`src/rtl/fp_wb_trace_buffer_if.sv`:
```
// Bundles the writeback tap, control pulses and host-side trace drain of fp_wb_trace_buffer.
// master drives the stimulus and trace_ready; slave is the trace buffer itself.
interface fp_wb_trace_buffer_if;
    logic        arm;
    logic        halt;
    logic        clear;
    logic        wb_valid_in;
    logic        wb_reg_write_en_in;
    logic [4:0]  wb_rd_in;
    logic [31:0] wb_result_in;
    logic [7:0]  wb_pc_in;
    logic        trace_valid;
    logic        trace_ready;
    logic [54:0] trace_data;
    logic [6:0]  trace_count;
    logic [15:0] drop_count;
    logic [1:0]  state_out;

    modport master (
        output arm, halt, clear, wb_valid_in, wb_reg_write_en_in,
               wb_rd_in, wb_result_in, wb_pc_in, trace_ready,
        input  trace_valid, trace_data, trace_count, drop_count, state_out
    );

    modport slave (
        input  arm, halt, clear, wb_valid_in, wb_reg_write_en_in,
               wb_rd_in, wb_result_in, wb_pc_in, trace_ready,
        output trace_valid, trace_data, trace_count, drop_count, state_out
    );
endinterface

```
`src/rtl/fp_wb_trace_buffer.sv`:
```
// Captures FP writeback events into a trace FIFO; a record is visible one cycle after capture.
// Host drains with valid/ready; a full FIFO drops the event (and freezes when STOP_ON_FULL).
module fp_wb_trace_buffer #(
    parameter int DEPTH        = 16,
    parameter bit STOP_ON_FULL = 1'b1
) (
    input  logic                  clk,
    input  logic                  reset,
    fp_wb_trace_buffer_if.slave   bus
);
    localparam int AW = $clog2(DEPTH);

    localparam logic [1:0] S_IDLE    = 2'b00;
    localparam logic [1:0] S_CAPTURE = 2'b01;
    localparam logic [1:0] S_FROZEN  = 2'b10;

    logic [1:0]  r_state;
    logic [AW:0] r_wr_ptr;
    logic [AW:0] r_rd_ptr;
    logic [7:0]  r_seq;
    logic [15:0] r_drop_cnt;
    logic [54:0] r_mem [DEPTH];

    logic        w_empty;
    logic        w_full;
    logic        w_pop;
    logic        w_event;
    logic        w_push;
    logic        w_drop;
    logic [1:0]  w_class;
    logic [AW:0] w_occupancy;

    assign w_empty = (r_wr_ptr == r_rd_ptr);
    assign w_full  = (r_wr_ptr[AW] != r_rd_ptr[AW]) &&
                     (r_wr_ptr[AW-1:0] == r_rd_ptr[AW-1:0]);
    assign w_pop   = !w_empty && bus.trace_ready;

    // clear/halt win over a coincident event, so it is never recorded
    assign w_event = (r_state == S_CAPTURE) && bus.wb_valid_in && bus.wb_reg_write_en_in &&
                     !bus.clear && !bus.halt;
    assign w_push  = w_event && (!w_full || w_pop);
    assign w_drop  = w_event && w_full && !w_pop;

    always_comb begin
        w_class = 2'b00;
        if (bus.wb_result_in[30:23] == 8'hFF) begin
            w_class = (bus.wb_result_in[22:0] != 23'd0) ? 2'b11 : 2'b10;
        end else if (bus.wb_result_in[30:0] == 31'd0) begin
            w_class = 2'b01;
        end
    end

    always_ff @(posedge clk) begin
        if (reset || bus.clear) begin
            r_state    <= S_IDLE;
            r_wr_ptr   <= '0;
            r_rd_ptr   <= '0;
            r_seq      <= 8'd0;
            r_drop_cnt <= 16'd0;
        end else begin
            if (w_push) begin
                r_wr_ptr <= r_wr_ptr + 1'b1;
                r_seq    <= r_seq + 8'd1;
            end
            if (w_pop) begin
                r_rd_ptr <= r_rd_ptr + 1'b1;
            end
            if (w_drop && r_drop_cnt != 16'hFFFF) begin
                r_drop_cnt <= r_drop_cnt + 16'd1;
            end
            case (r_state)
                S_IDLE: begin
                    if (bus.arm) r_state <= S_CAPTURE;
                end
                S_CAPTURE: begin
                    if (bus.halt)                      r_state <= S_IDLE;
                    else if (w_drop && STOP_ON_FULL)   r_state <= S_FROZEN;
                end
                S_FROZEN: r_state <= S_FROZEN;
                default:  r_state <= S_IDLE;
            endcase
        end
    end

    always_ff @(posedge clk) begin
        if (w_push) begin
            r_mem[r_wr_ptr[AW-1:0]] <= {r_seq, w_class, bus.wb_pc_in, bus.wb_rd_in, bus.wb_result_in};
        end
    end

    assign w_occupancy     = r_wr_ptr - r_rd_ptr;
    assign bus.trace_valid = !w_empty;
    // stale storage is masked so an empty FIFO always presents zero
    assign bus.trace_data  = w_empty ? 55'd0 : r_mem[r_rd_ptr[AW-1:0]];
    assign bus.trace_count = 7'(w_occupancy);
    assign bus.drop_count  = r_drop_cnt;
    assign bus.state_out   = r_state;
endmodule

```
`src/flat_wrapper.sv`:
```
// flat-port wrapper written by rule: the top's interface ports become plain ports
module fp_wb_trace_buffer_flat 
#(
    parameter int DEPTH        = 16,
    parameter bit STOP_ON_FULL = 1'b1
)
  (clk, reset, bus_arm, bus_halt, bus_clear, bus_wb_valid_in, bus_wb_reg_write_en_in, bus_wb_rd_in, bus_wb_result_in, bus_wb_pc_in, bus_trace_ready, bus_trace_valid, bus_trace_data, bus_trace_count, bus_drop_count, bus_state_out);
  fp_wb_trace_buffer_if bus_i ();
  input  logic clk;
  input  logic reset;
  input wire logic [$bits(bus_i.arm)-1:0] bus_arm;
  input wire logic [$bits(bus_i.halt)-1:0] bus_halt;
  input wire logic [$bits(bus_i.clear)-1:0] bus_clear;
  input wire logic [$bits(bus_i.wb_valid_in)-1:0] bus_wb_valid_in;
  input wire logic [$bits(bus_i.wb_reg_write_en_in)-1:0] bus_wb_reg_write_en_in;
  input wire logic [$bits(bus_i.wb_rd_in)-1:0] bus_wb_rd_in;
  input wire logic [$bits(bus_i.wb_result_in)-1:0] bus_wb_result_in;
  input wire logic [$bits(bus_i.wb_pc_in)-1:0] bus_wb_pc_in;
  input wire logic [$bits(bus_i.trace_ready)-1:0] bus_trace_ready;
  output wire logic [$bits(bus_i.trace_valid)-1:0] bus_trace_valid;
  output wire logic [$bits(bus_i.trace_data)-1:0] bus_trace_data;
  output wire logic [$bits(bus_i.trace_count)-1:0] bus_trace_count;
  output wire logic [$bits(bus_i.drop_count)-1:0] bus_drop_count;
  output wire logic [$bits(bus_i.state_out)-1:0] bus_state_out;
  assign bus_i.arm = bus_arm;
  assign bus_i.halt = bus_halt;
  assign bus_i.clear = bus_clear;
  assign bus_i.wb_valid_in = bus_wb_valid_in;
  assign bus_i.wb_reg_write_en_in = bus_wb_reg_write_en_in;
  assign bus_i.wb_rd_in = bus_wb_rd_in;
  assign bus_i.wb_result_in = bus_wb_result_in;
  assign bus_i.wb_pc_in = bus_wb_pc_in;
  assign bus_i.trace_ready = bus_trace_ready;
  assign bus_trace_valid = bus_i.trace_valid;
  assign bus_trace_data = bus_i.trace_data;
  assign bus_trace_count = bus_i.trace_count;
  assign bus_drop_count = bus_i.drop_count;
  assign bus_state_out = bus_i.state_out;
  fp_wb_trace_buffer #(.DEPTH(DEPTH), .STOP_ON_FULL(STOP_ON_FULL)) u_core (.clk(clk), .reset(reset), .bus(bus_i));
endmodule
```
`config.mk`:
```
export PLATFORM = ihp-sg13g2
export DESIGN_NAME = fp_wb_trace_buffer_flat
export DESIGN_NICKNAME = d
export VERILOG_FILES = /design/src/rtl/fp_wb_trace_buffer_if.sv /design/src/rtl/fp_wb_trace_buffer.sv /design/src/flat_wrapper.sv
export SDC_FILE = /design/constraint.sdc
export NUM_CORES = 1
export LEC_CHECK = 0
export ABC_AREA = 1
export BUFFER_PORTS_ARGS = -buffer_cell sg13g2_buf_1
export CAP_MARGIN = 20
export CORE_MARGIN = 24
export CORE_UTILIZATION = 50
export DETAILED_ROUTE_END_ITERATION = 6
export PLACE_DENSITY_LB_ADDON = 0.2
export SKIP_CTS_REPAIR_TIMING = 1
export SLEW_MARGIN = 10
export SYNTH_ARGS = -nofsm -noshare
export SYNTH_HDL_FRONTEND = slang
export SYNTH_SLANG_ARGS = --single-unit
```
`constraint.sdc`:
```
create_clock -name clk -period 2.05 [get_ports clk]
set_input_delay 0.205 -clock clk [delete_from_list [all_inputs] [get_ports clk]]
set_output_delay 0.205 -clock clk [all_outputs]
set_load 0.01 [all_outputs]
```
Word level (Yosys, flattened, before mapping) --
Memories as Yosys holds them, arrays and structs flattened. A register that Yosys moved wholly into a read port is not among the register bits. Cells that the tools add are included.
Storage, ports and cells: flip-flop bits (word level) 36, bits in latches 0, RAM bits 880, bits in read-only memories 0, bits of input ports 53, output and inout port bits 81, logic and storage cells 53, memories 1
Operators by class: add/subtract/negate cells 5, multiply operators 0, divide/modulo/power cells 0, magnitude comparators 0, equal/unequal tests 9, shift operators 0, multiplexer cells 12, bitwise operators 0, reduce and logical (&&, ||, !) cells 21
Memories:
- u_core.r_mem | depth 16, width 55, read ports 1, clocked after Yosys merged registers in 1, wr ports 1, line fp_wb_trace_buffer.sv:22 | logic [54:0] r_mem [DEPTH];
Operator list (number):
- $mux 55 | 1
- $logic_not 31->1 | 1
- $reduce_bool 23->1 | 1
- $add 16x1->16 const B | 1
- $ne 16x16->1 const B | 1
- $add 5x1->5 const B | 2
- $logic_and 1x1->1 | 10
- $add 8x1->8 const B | 1
- $eq 8x8->1 const B | 1
- $mux 2 | 4
- $mux 4 | 2
- $pmux 2 s3 | 1
- $eq 5x5->1 | 1
- $logic_not 1->1 | 5
- $sub 5x5->5 | 1
- $eq 4x4->1 | 1
- $mux 1 | 4
- $ne 3x2->1 const B | 1
- $eq 2x1->1 const B | 1
- $eq 2x2->1 const B | 1
- $logic_not 2->1 | 1
- $logic_or 1x1->1 | 2
- $ne 2x2->1 const B | 1
- $reduce_and 2->1 | 1
- $ne 1x1->1 | 1

Longest topological paths before layout --
Gate-level depths: netlist of run 1.
depth after elaboration 10, gate-level depth with buffers 18, depth with buffers taken out 16

Least setup slack after synthesis of run 1 --
No wires, ideal clock.
path type flip-flop to flip-flop, from register u_core.r_drop_cnt[0] (netlist: u_core.bus.drop_count[0]), to register u_core.r_drop_cnt[5] (netlist: u_core.bus.drop_count[5]), library setup time 0.119 ns, arrival time 1.406 ns, required time 1.931 ns, setup slack 0.524 ns, cell stages (with the launch flop) 12, buffers on the path 2, clock period less this slack 1.526 ns, path through dfrbpq_1 nand2_2 nor3_2 nand4_1 nor3_2 nand3_1 nor3_2 nand3_1 buf_4 buf_8 a21oi_2 nor2b_2
Between the ends: word-level cells in the longest chain between the ends 2, elaborated cells on any way between the ends 3, classes of those cells add/sub (1); eq/ne (1); reduce/logical (1)
Ends and longest elaborated chain:
- from (decl) | line fp_wb_trace_buffer.sv:21 | logic [15:0] r_drop_cnt;
- from (signal assigned) | line fp_wb_trace_buffer.sv:69 | r_drop_cnt <= r_drop_cnt + 16'd1;
- branches (longest 2 deep; another with $add 16x1->16)
Parallel ways; which one is timed is not known. A chain may end at the register's enable or synchronous reset.

==> results of run 1 <==
-- state kept, by name, indices dropped and copies added (netlist names), named ones only --
register	cells
u_core.bus.state_out	2
u_core.r_wr_ptr	5
u_core.bus.drop_count	16
u_core.r_mem	880
u_core.r_seq	8
u_core.r_rd_ptr	5
-- metal layers --
metal	wire, um	vias to the layer above
Metal5	14	-
Metal4	6970	5
Metal3	76400	1043
Metal2	95700	17900
Metal1	-	20100
-- cell families after synthesis --
logic type / Yosys count / synth area share
AO/OA/AOI/OAI: 1214 / 0.137
XOR/XNOR: 13 / 0.00233
buffers and inverters: 650 / 0.0636
flip-flops: 920 / 0.557
other: 2 / 0.000179
AND/OR/NAND/NOR: 2331 / 0.240
-- per-stage QoR --
stage	instance area (um2)	setup slack [ns]	instances	util	power (mW)
finish	101000	0.111	6757	0.633	43.6
CTS	99600	-0.380	6727	0.624	43.6
detailed placement	91600	0.0509	6550	0.574	25.3
global route	101000	-0.0306	6757	0.633	44.4
global placement	91600	0.130	6550	0.574	25.3
floorplan	87600	0.524	6050	-	25.1
-- cells in the mapped netlist (all sizes together) --
| cell type | count | area share |
|---|---|---|
| nand2b | 637 | 0.071 |
| and2 | 2 | 0.00022 |
| nand2 | 958 | 0.086 |
| nor2b | 8 | 0.00094 |
| inv | 192 | 0.013 |
| nand4 | 6 | 0.00081 |
| nor4 | 7 | 0.00094 |
| nand3b | 1 | 0.00016 |
| a22oi | 2 | 0.00027 |
| xor2 | 4 | 0.00072 |
| buf | 458 | 0.050 |
| dfrbpq | 920 | 0.56 |
| tielo | 1 | 0.000090 |
| nand3 | 630 | 0.071 |
| tiehi | 1 | 0.000090 |
| xnor2 | 9 | 0.0016 |
| a221oi | 10 | 0.0018 |
| o21ai | 1003 | 0.11 |
| nor2 | 52 | 0.0047 |
| nor3 | 30 | 0.0041 |
| a21oi | 199 | 0.022 |
-- area by class of cell --
class                   count  area share
inverters                 192      0.0110
tie cells                 922      0.0662
flip-flops and latches    920       0.446
clock buffers             177      0.0794
multi-input cells        3558       0.305
repair buffers            988      0.0925
-- power by group --
group | internal [mW] | switching (mW)
sequential | 24.5 | 0.0369
combinational | 0.178 | 0.522
clock | 12.6 | 5.85
total | 37.2 | 6.40
-- worst max-delay path, cell delays in order (launching register included) --
cell	delay, ns
dfrbpq_2	0.21
buf_8	0.11
buf_16	0.08
buf_2	0.15
buf_2	0.16
a21oi_1	0.09
a221oi_1	0.20
o21ai_1	0.13
a21oi_2	0.09
buf_1	0.11
-- worst max path at each step --
| stage | from | to | slack [ns] | cells after the start |
|---|---|---|---|---|
| after floorplan | u_core.bus.drop_count[0] | u_core.bus.drop_count[5] | 0.52 | 11 |
| after global placement | bus_halt | u_core.r_mem[3][42] | 0.13 | 12 |
| after detailed placement | u_core.r_wr_ptr[3] | u_core.r_mem[15][32] | 0.05 | 16 |
| after CTS | register | bus_trace_data[14] | -0.38 | 10 |
| after global routing | register | bus_trace_data[21] | -0.03 | 10 |
| final | register | bus_trace_data[21] | 0.11 | 9 |
==> impl_metrics.yaml, run 1 <==
sta:
  drv_fanout: 1
  setup_viol: 0
  finalCritPeriodShare: 0.946
  slew_violations: 0
  worstMarginPinSlew_ns: 0.590
  min_period_ns: 1.94
  slew_headroom: 0.765
  hold_violations: 0
  fin_skew_ns: 0.0107
  rsz0062_at_grt: "yes"
  fmax_mhz: 516
  finalSetupTns_ns: 0
  whs_ns: 0.0499
setup_path:
  worstSetupPathType: "register to output port"
  worstPathRequired_ns: 1.85
  r2r_cells: 15
  crit_arrival_ns: 1.73
  crit_path_end_kind: "output port"
  r2r_start: "u_core.r_wr_ptr[2]"
  start_kind: "register"
  r2r-end: "u_core.r_mem[7][8]"
  crit_path_max_fanout: 8
  reg2reg_slack_ns: 0.14
floorplan:
  die_w_um: 450
  tapCellCount: 0
  initial_core_util: 0.507
  dieArea_um2: 203000
  coreArea_um2: 160000
  pin_count: 134
  die_h_um: 450
  std_cell_rows: 105
global_routing:
  metal2_usage: 0.278
  metal4_usage: 0.00170
  grt_max_degree: 17
  antenna_found_initial: 1
  grt_pass1_vias: 38500
  gr-total-overflow: 0
  grt.total_usage: 0.111
  grt_busiest_layer: "Metal2"
  grt_pass1_wl_um: 271000
  grt_use_metal3: 0.175
logic_synthesis:
  syn_avg_cell_area_um2: 15.8
  synth.cell_area_um2: 80900
  yosys_warnings: 1
  ys_ff_latch: 920
  syn_inst: 5130
  synth-seq-area-share: 0.557
  synth_cell_types: 31
clocking:
  numCtsBuffers: 164
  htreeDepth: 5
  clock_path_buffers: 4
  clk_pin_slew_ns: 0.02
  cts_tree: "built"
  clockRootBuffer: "buf_16"
  clock_latency_ns: 0.40
  cts.sinks: 920
flow_run:
  cap_violations: 0
pwr:
  power_density_nw_per_um2: 431
  power.leakage_nw: 4250
  peakVddDrop_uv: 35900
final_layout:
  finalNetCount: 6799
  area_growth_pct: 25.0
  multi_input_area_um2: 30900
  layout_common_cells: "o21ai_1, nand2_1, tiehi"
  num_antenna_cells: 0
  seqCellArea_um2: 45100
  layout_commonest_cell: "o21ai_1"
  layout-drive-gt1-share: 0.0812
  fillers: 8128
placement:
  dp.final_hpwl_um: 132000
  place.gp.congestion: 0.476
  portBuffers: 131
hold_path:
  min_path_cells: 3
  whs_endpoint: "u_core.r_mem[13][44]"
  hp-start: "bus_wb_pc_in[7]"
  min_path_type: "primary input to register"
detailed_routing:
  wl_per_cell_um: 26.5
  drcViolationCount: 0
  dr.pass1.iters: 5
  routed_via_density: 5.78
  routed_wirelength_um: 179000
  drt_iter0_markers: 2198
  ant_nets: 0
  num_vias: 39100
outcome:
  violations: "fanout limit"
  status: "finished, violations left"
Note: power is estimated with default switching activity, not from simulation.
==> run 2, diff against run 1 <==
--- a/config.mk
+++ b/config.mk
@@ -11,6 +11,7 @@
 export CORE_MARGIN = 24
 export CORE_UTILIZATION = 50
 export DETAILED_ROUTE_END_ITERATION = 6
+export HOLD_SLACK_MARGIN = 0.1
 export PLACE_DENSITY_LB_ADDON = 0.2
 export SKIP_CTS_REPAIR_TIMING = 1
 export SLEW_MARGIN = 10
==> run 2 against run 1 <==
Sequential share of layout area fell by 0.19 points. Clock skew fell by 0.00052 ns. Via count rose by 0.19%. Critical path depth did not move. Die area did not move. Final area rose by 0.44%. Sequential power barely moved. Highest routed layer unchanged. The run still ends with fanout limit unresolved. Largest power group unchanged. Clock power barely moved. Critical endpoint unchanged. Worst hold slack improved by 0.11 ns. Clock-buffer cell count did not move. Final cell count rose by 0.40%.
==> impl_metrics.yaml, run 2 (synthesized netlist as in run 1, its figures left out) <==
final_layout:
  multi_input_area_um2: 30900
  final_area_um2: 102000
  largest_reg_flops: 880
  seqCellArea_um2: 45100
  finalNetCount: 6826
  layout-drive-gt1-share: 0.0809
  layout_common_cells: "o21ai_1, nand2_1, tiehi"
  num_antenna_cells: 0
  area_growth_pct: 25.5
  finalNonFillerCells: 6784
  layout_commonest_cell: "o21ai_1"
  fillers: 8100
detailed_routing:
  drt_iter0_markers: 2206
  drcViolationCount: 0
  dr.pass1.iters: 5
  ant_nets: 0
  routed_wirelength_um: 179000
  routed_via_density: 5.77
  wl_per_cell_um: 26.4
  num_vias: 39200
setup_path:
  reg2reg_slack_ns: 0.14
  critPathMaxStageDelay_ns: 0.21
  critPathTopFamily: "buffers and inverters"
  slowest_stage: "dfrbpq_2"
  crit_path_max_fanout: 8
  start_kind: "register"
  crit_path_end_kind: "output port"
  path_cells: "buf_8 -> buf_16 -> buf_2 -> buf_2 -> a21oi_1 -> a221oi_1 -> o21ai_1 -> a21oi_2 -> buf_1"
  crit_arrival_ns: 1.73
  worstSetupPathType: "register to output port"
  cpMostUsedCell: "buf_2"
  worstPathRequired_ns: 1.85
  critPathBufInv: 5
outcome:
  violations: "fanout limit"
  status: "finished, violations left"
placement:
  place_area_um2: 91600
  dp.final_hpwl_um: 132000
  place.gp.congestion: 0.476
  dp.cells: 6550
  dp_slack_ns: 0.0509
  portBuffers: 131
sta:
  worst_slack_ns: 0.112
  finalSetupTns_ns: 0
  hold_violations: 0
  slew_headroom: 0.735
  setup_viol: 0
  drv_fanout: 1
  rsz0062_at_grt: "yes"
  fin_skew_ns: 0.0101
  slew_violations: 0
  worstMarginPinSlew_ns: 0.664
  fmax_mhz: 516
  finalCritPeriodShare: 0.945
  min_period_ns: 1.94
pwr:
  power.leakage_nw: 4230
  total_power_mw: 43.6
  peakVddDrop_uv: 35900
  power_density_nw_per_um2: 430
floorplan:
  coreArea_um2: 160000
  tapCellCount: 0
  die_h_um: 450
  dieArea_um2: 203000
  initial_core_util: 0.507
  die_w_um: 450
  std_cell_rows: 105
  pin_count: 134
clocking:
  htreeDepth: 5
  cts_tree: "built"
  cts.sinks: 920
  clock_path_buffers: 4
  clockRootBuffer: "buf_16"
  clock_latency_ns: 0.40
  numCtsBuffers: 164
  clk_pin_slew_ns: 0.02
global_routing:
  grt.total_usage: 0.111
  antenna_found_initial: 1
  grt_max_degree: 17
  grt_pass1_vias: 38500
  gr-total-overflow: 0
  grt_pass1_wl_um: 271000
hold_path:
  min_path_type: "primary input to register"
flow_run:
  cap_violations: 0
==> run 2: cell types whose count changed in the layout (fill, tap and decap cells not counted) <==
cell           previous run  this run
dlygate4sd3_1            11        38
==> run 2: final cells by class <==
| cell class | count | area share |
|---|---|---|
| flip-flops and latches | 920 | 0.444 |
| multi-input cells | 3558 | 0.304 |
| inverters | 192 | 0.0110 |
| repair buffers | 1015 | 0.0965 |
| tie cells | 922 | 0.0659 |
| clock buffers | 177 | 0.0791 |
==> run 2: metal layers <==
metal	track usage	vias to the layer above	wire length [um]
Metal1	-	20100	-
Metal4	0.00170	3	6830
Metal5	0	-	13
Metal2	0.278	18000	96000
Metal3	0.175	1035	76600
==> run 2: final timing paths <==
kind                                           start              endpoint  cells after the start
worst max-delay path                        register    bus_trace_data[21]                      9
worst min-delay path            bus_wb_result_in[19]  u_core.r_mem[15][19]                      3
worst max register to register    u_core.r_wr_ptr[2]    u_core.r_mem[7][8]                     15
worst min register to register   u_core.r_mem[9][36]   u_core.r_mem[9][36]                      2
==> run 2: where the power goes <==
group,internal (mW),total (mW),switching [mW]
Sequential,24.5,24.5,0.0372
Combinational,0.205,0.731,0.526
Clock,12.6,18.4,5.85
==> run 2: stage by stage <==
| stage | utilization | hold slack [ns] |
|---|---|---|
| after floorplan | - | 0.265 |
| after global placement | 0.574 | 0.274 |
| after detailed placement | 0.574 | 0.278 |
| after CTS | 0.624 | -0.0840 |
| after global routing | 0.636 | 0.111 |
| final | 0.636 | 0.165 |
==> run 2: worst register-to-register path, delay by kind of cell (launching register included) <==
family,cells,stage delay (ns)
AOI/OAI and AO/OA,1,0.13
and+or+nand+nor,10,0.95
DFF,1,0.22
buffers and inverters,4,0.47
==> run 3, diff against run 2 <==
--- a/config.mk
+++ b/config.mk
@@ -8,7 +8,6 @@
 export ABC_AREA = 1
 export BUFFER_PORTS_ARGS = -buffer_cell sg13g2_buf_1
 export CAP_MARGIN = 20
-export CORE_MARGIN = 24
 export CORE_UTILIZATION = 50
 export DETAILED_ROUTE_END_ITERATION = 6
 export HOLD_SLACK_MARGIN = 0.1
==> run 3 against run 2 <==
The flow still finishes with violations (fanout limit). Largest cell class unchanged. Register-to-register slack worse by 0.03 ns. Maximum frequency fell by 0.51%. Worst hold slack worse by 0.029 ns.
==> impl_metrics.yaml, run 3 (synthesized netlist as in run 1, its figures left out) <==
clocking:
  cts_tree: "built"
  clock_path_buffers: 4
  clk_pin_slew_ns: 0.02
  clock_latency_ns: 0.41
  cts.sinks: 920
  numCtsBuffers: 164
  clockRootBuffer: "buf_16"
  htreeDepth: 5
detailed_routing:
  routed_wirelength_um: 179000
  drt_iter0_markers: 2310
  drcViolationCount: 0
  dr.pass1.iters: 5
  ant_nets: 0
  routed_via_density: 5.73
  wl_per_cell_um: 26.4
  num_vias: 38900
floorplan:
  dieArea_um2: 191000
  std_cell_rows: 106
  pin_count: 134
  coreArea_um2: 161000
  initial_core_util: 0.503
  die_h_um: 437
  die_w_um: 437
  tapCellCount: 0
setup_path:
  start_kind: "register"
  critPathTopFamily: "buffers and inverters"
  crit_path_max_fanout: 8
  worstSetupPathType: "register to output port"
  slowest_stage: "dfrbpq_2"
  critPathBufInv: 6
  path_cells: "buf_8 -> buf_16 -> buf_8 -> buf_1 -> nand2b_1 -> o21ai_1 -> o21ai_1 -> a21oi_1 -> a221oi_1 -> buf_2 -> buf_2"
  critPathMaxStageDelay_ns: 0.21
  r2r_start: "u_core.r_wr_ptr[2]"
  crit_arrival_ns: 1.74
  worstPathRequired_ns: 1.85
  crit_path_end_kind: "output port"
pwr:
  power.leakage_nw: 4300
  total_power_mw: 43.7
  peakVddDrop_uv: 18100
  power_density_nw_per_um2: 429
sta:
  fin_skew_ns: 0.0107
  slew_violations: 0
  min_period_ns: 1.95
  fmax_mhz: 513
  finalSetupTns_ns: 0
  slew_headroom: 0.850
  hold_violations: 0
  drv_fanout: 1
  rsz0062_at_grt: "yes"
  setup_viol: 0
  whs_ns: 0.136
  worstMarginPinSlew_ns: 0.377
  finalCritPeriodShare: 0.950
flow_run:
  cap_violations: 0
placement:
  dp.final_hpwl_um: 133000
  place.gp.congestion: 0.458
  portBuffers: 131
outcome:
  violations: "fanout limit"
  status: "finished, violations left"
global_routing:
  antenna_found_initial: 0
  grt_pass1_wl_um: 270000
  grt_pass1_vias: 38400
  grt_max_degree: 17
  grt.total_usage: 0.118
  gr-total-overflow: 0
final_layout:
  layout-drive-gt1-share: 0.0891
  layout_commonest_cell: "o21ai_1"
  finalNetCount: 6833
  layout_common_cells: "o21ai_1, nand2_1, tiehi"
  post-route-util: 0.632
  largest_reg_flops: 880
  area_growth_pct: 25.7
  num_antenna_cells: 0
hold_path:
  hp-start: "bus_trace_ready"
  min_path_type: "primary input to register"
## run 3: cell types whose count changed in the layout (fill, tap and decap cells not counted), sizes merged
cell         change
dlygate4sd3      +1
buf              +6
## run 3: final timing paths
kind         slack, ns             endpoint  depth (start not counted)
min               0.14   u_core.r_rd_ptr[0]                          5
min reg2reg       0.28  u_core.r_mem[4][33]                          2
max reg2reg       0.11  u_core.r_mem[7][46]                         16
max               0.10   bus_trace_data[19]                         11
## run 3: worst register-to-register path: cells and delay by family, from the launching register on
kind                   cells  stage delay (ns)
buffers and inverters      5             0.51
DFF                        1             0.26
and+or+nand+nor           10             0.91
AOI/OAI and AO/OA          1             0.12
## run 3: power breakdown
part	internal (mW)	switching (mW)	total, mW
sequential	24.5	0.0365	24.5
clock	12.6	5.86	18.4
combinational	0.208	0.543	0.752
## run 3: cell type report
cell class                 count  area (um2)
fill                        8248       59300
sequential                   920       45100
multi-input combinational   3558       30900
timing repair buffer        1022        9880
clock buffer                 177        8030
tie                          922        6690
inverter                     192        1090
## run 3: per-stage QoR
stage	instance area, um2	instances	setup slack (ns)
after global placement	92000	6565	0.166
after floorplan	87600	6050	0.524
after detailed placement	92100	6568	-0.00521
final	102000	6791	0.102
after global routing	102000	6791	-0.0840
after CTS	100000	6745	-0.305
## run 3: metal layers
metal / vias up / GRT usage / wire length (um)
Metal4: 9 / 0.00318 / 6320
Metal1: 20200 / - / -
Metal3: 919 / 0.189 / 77800
Metal5: - / 0 / 78
Metal2: 17800 / 0.289 / 95100
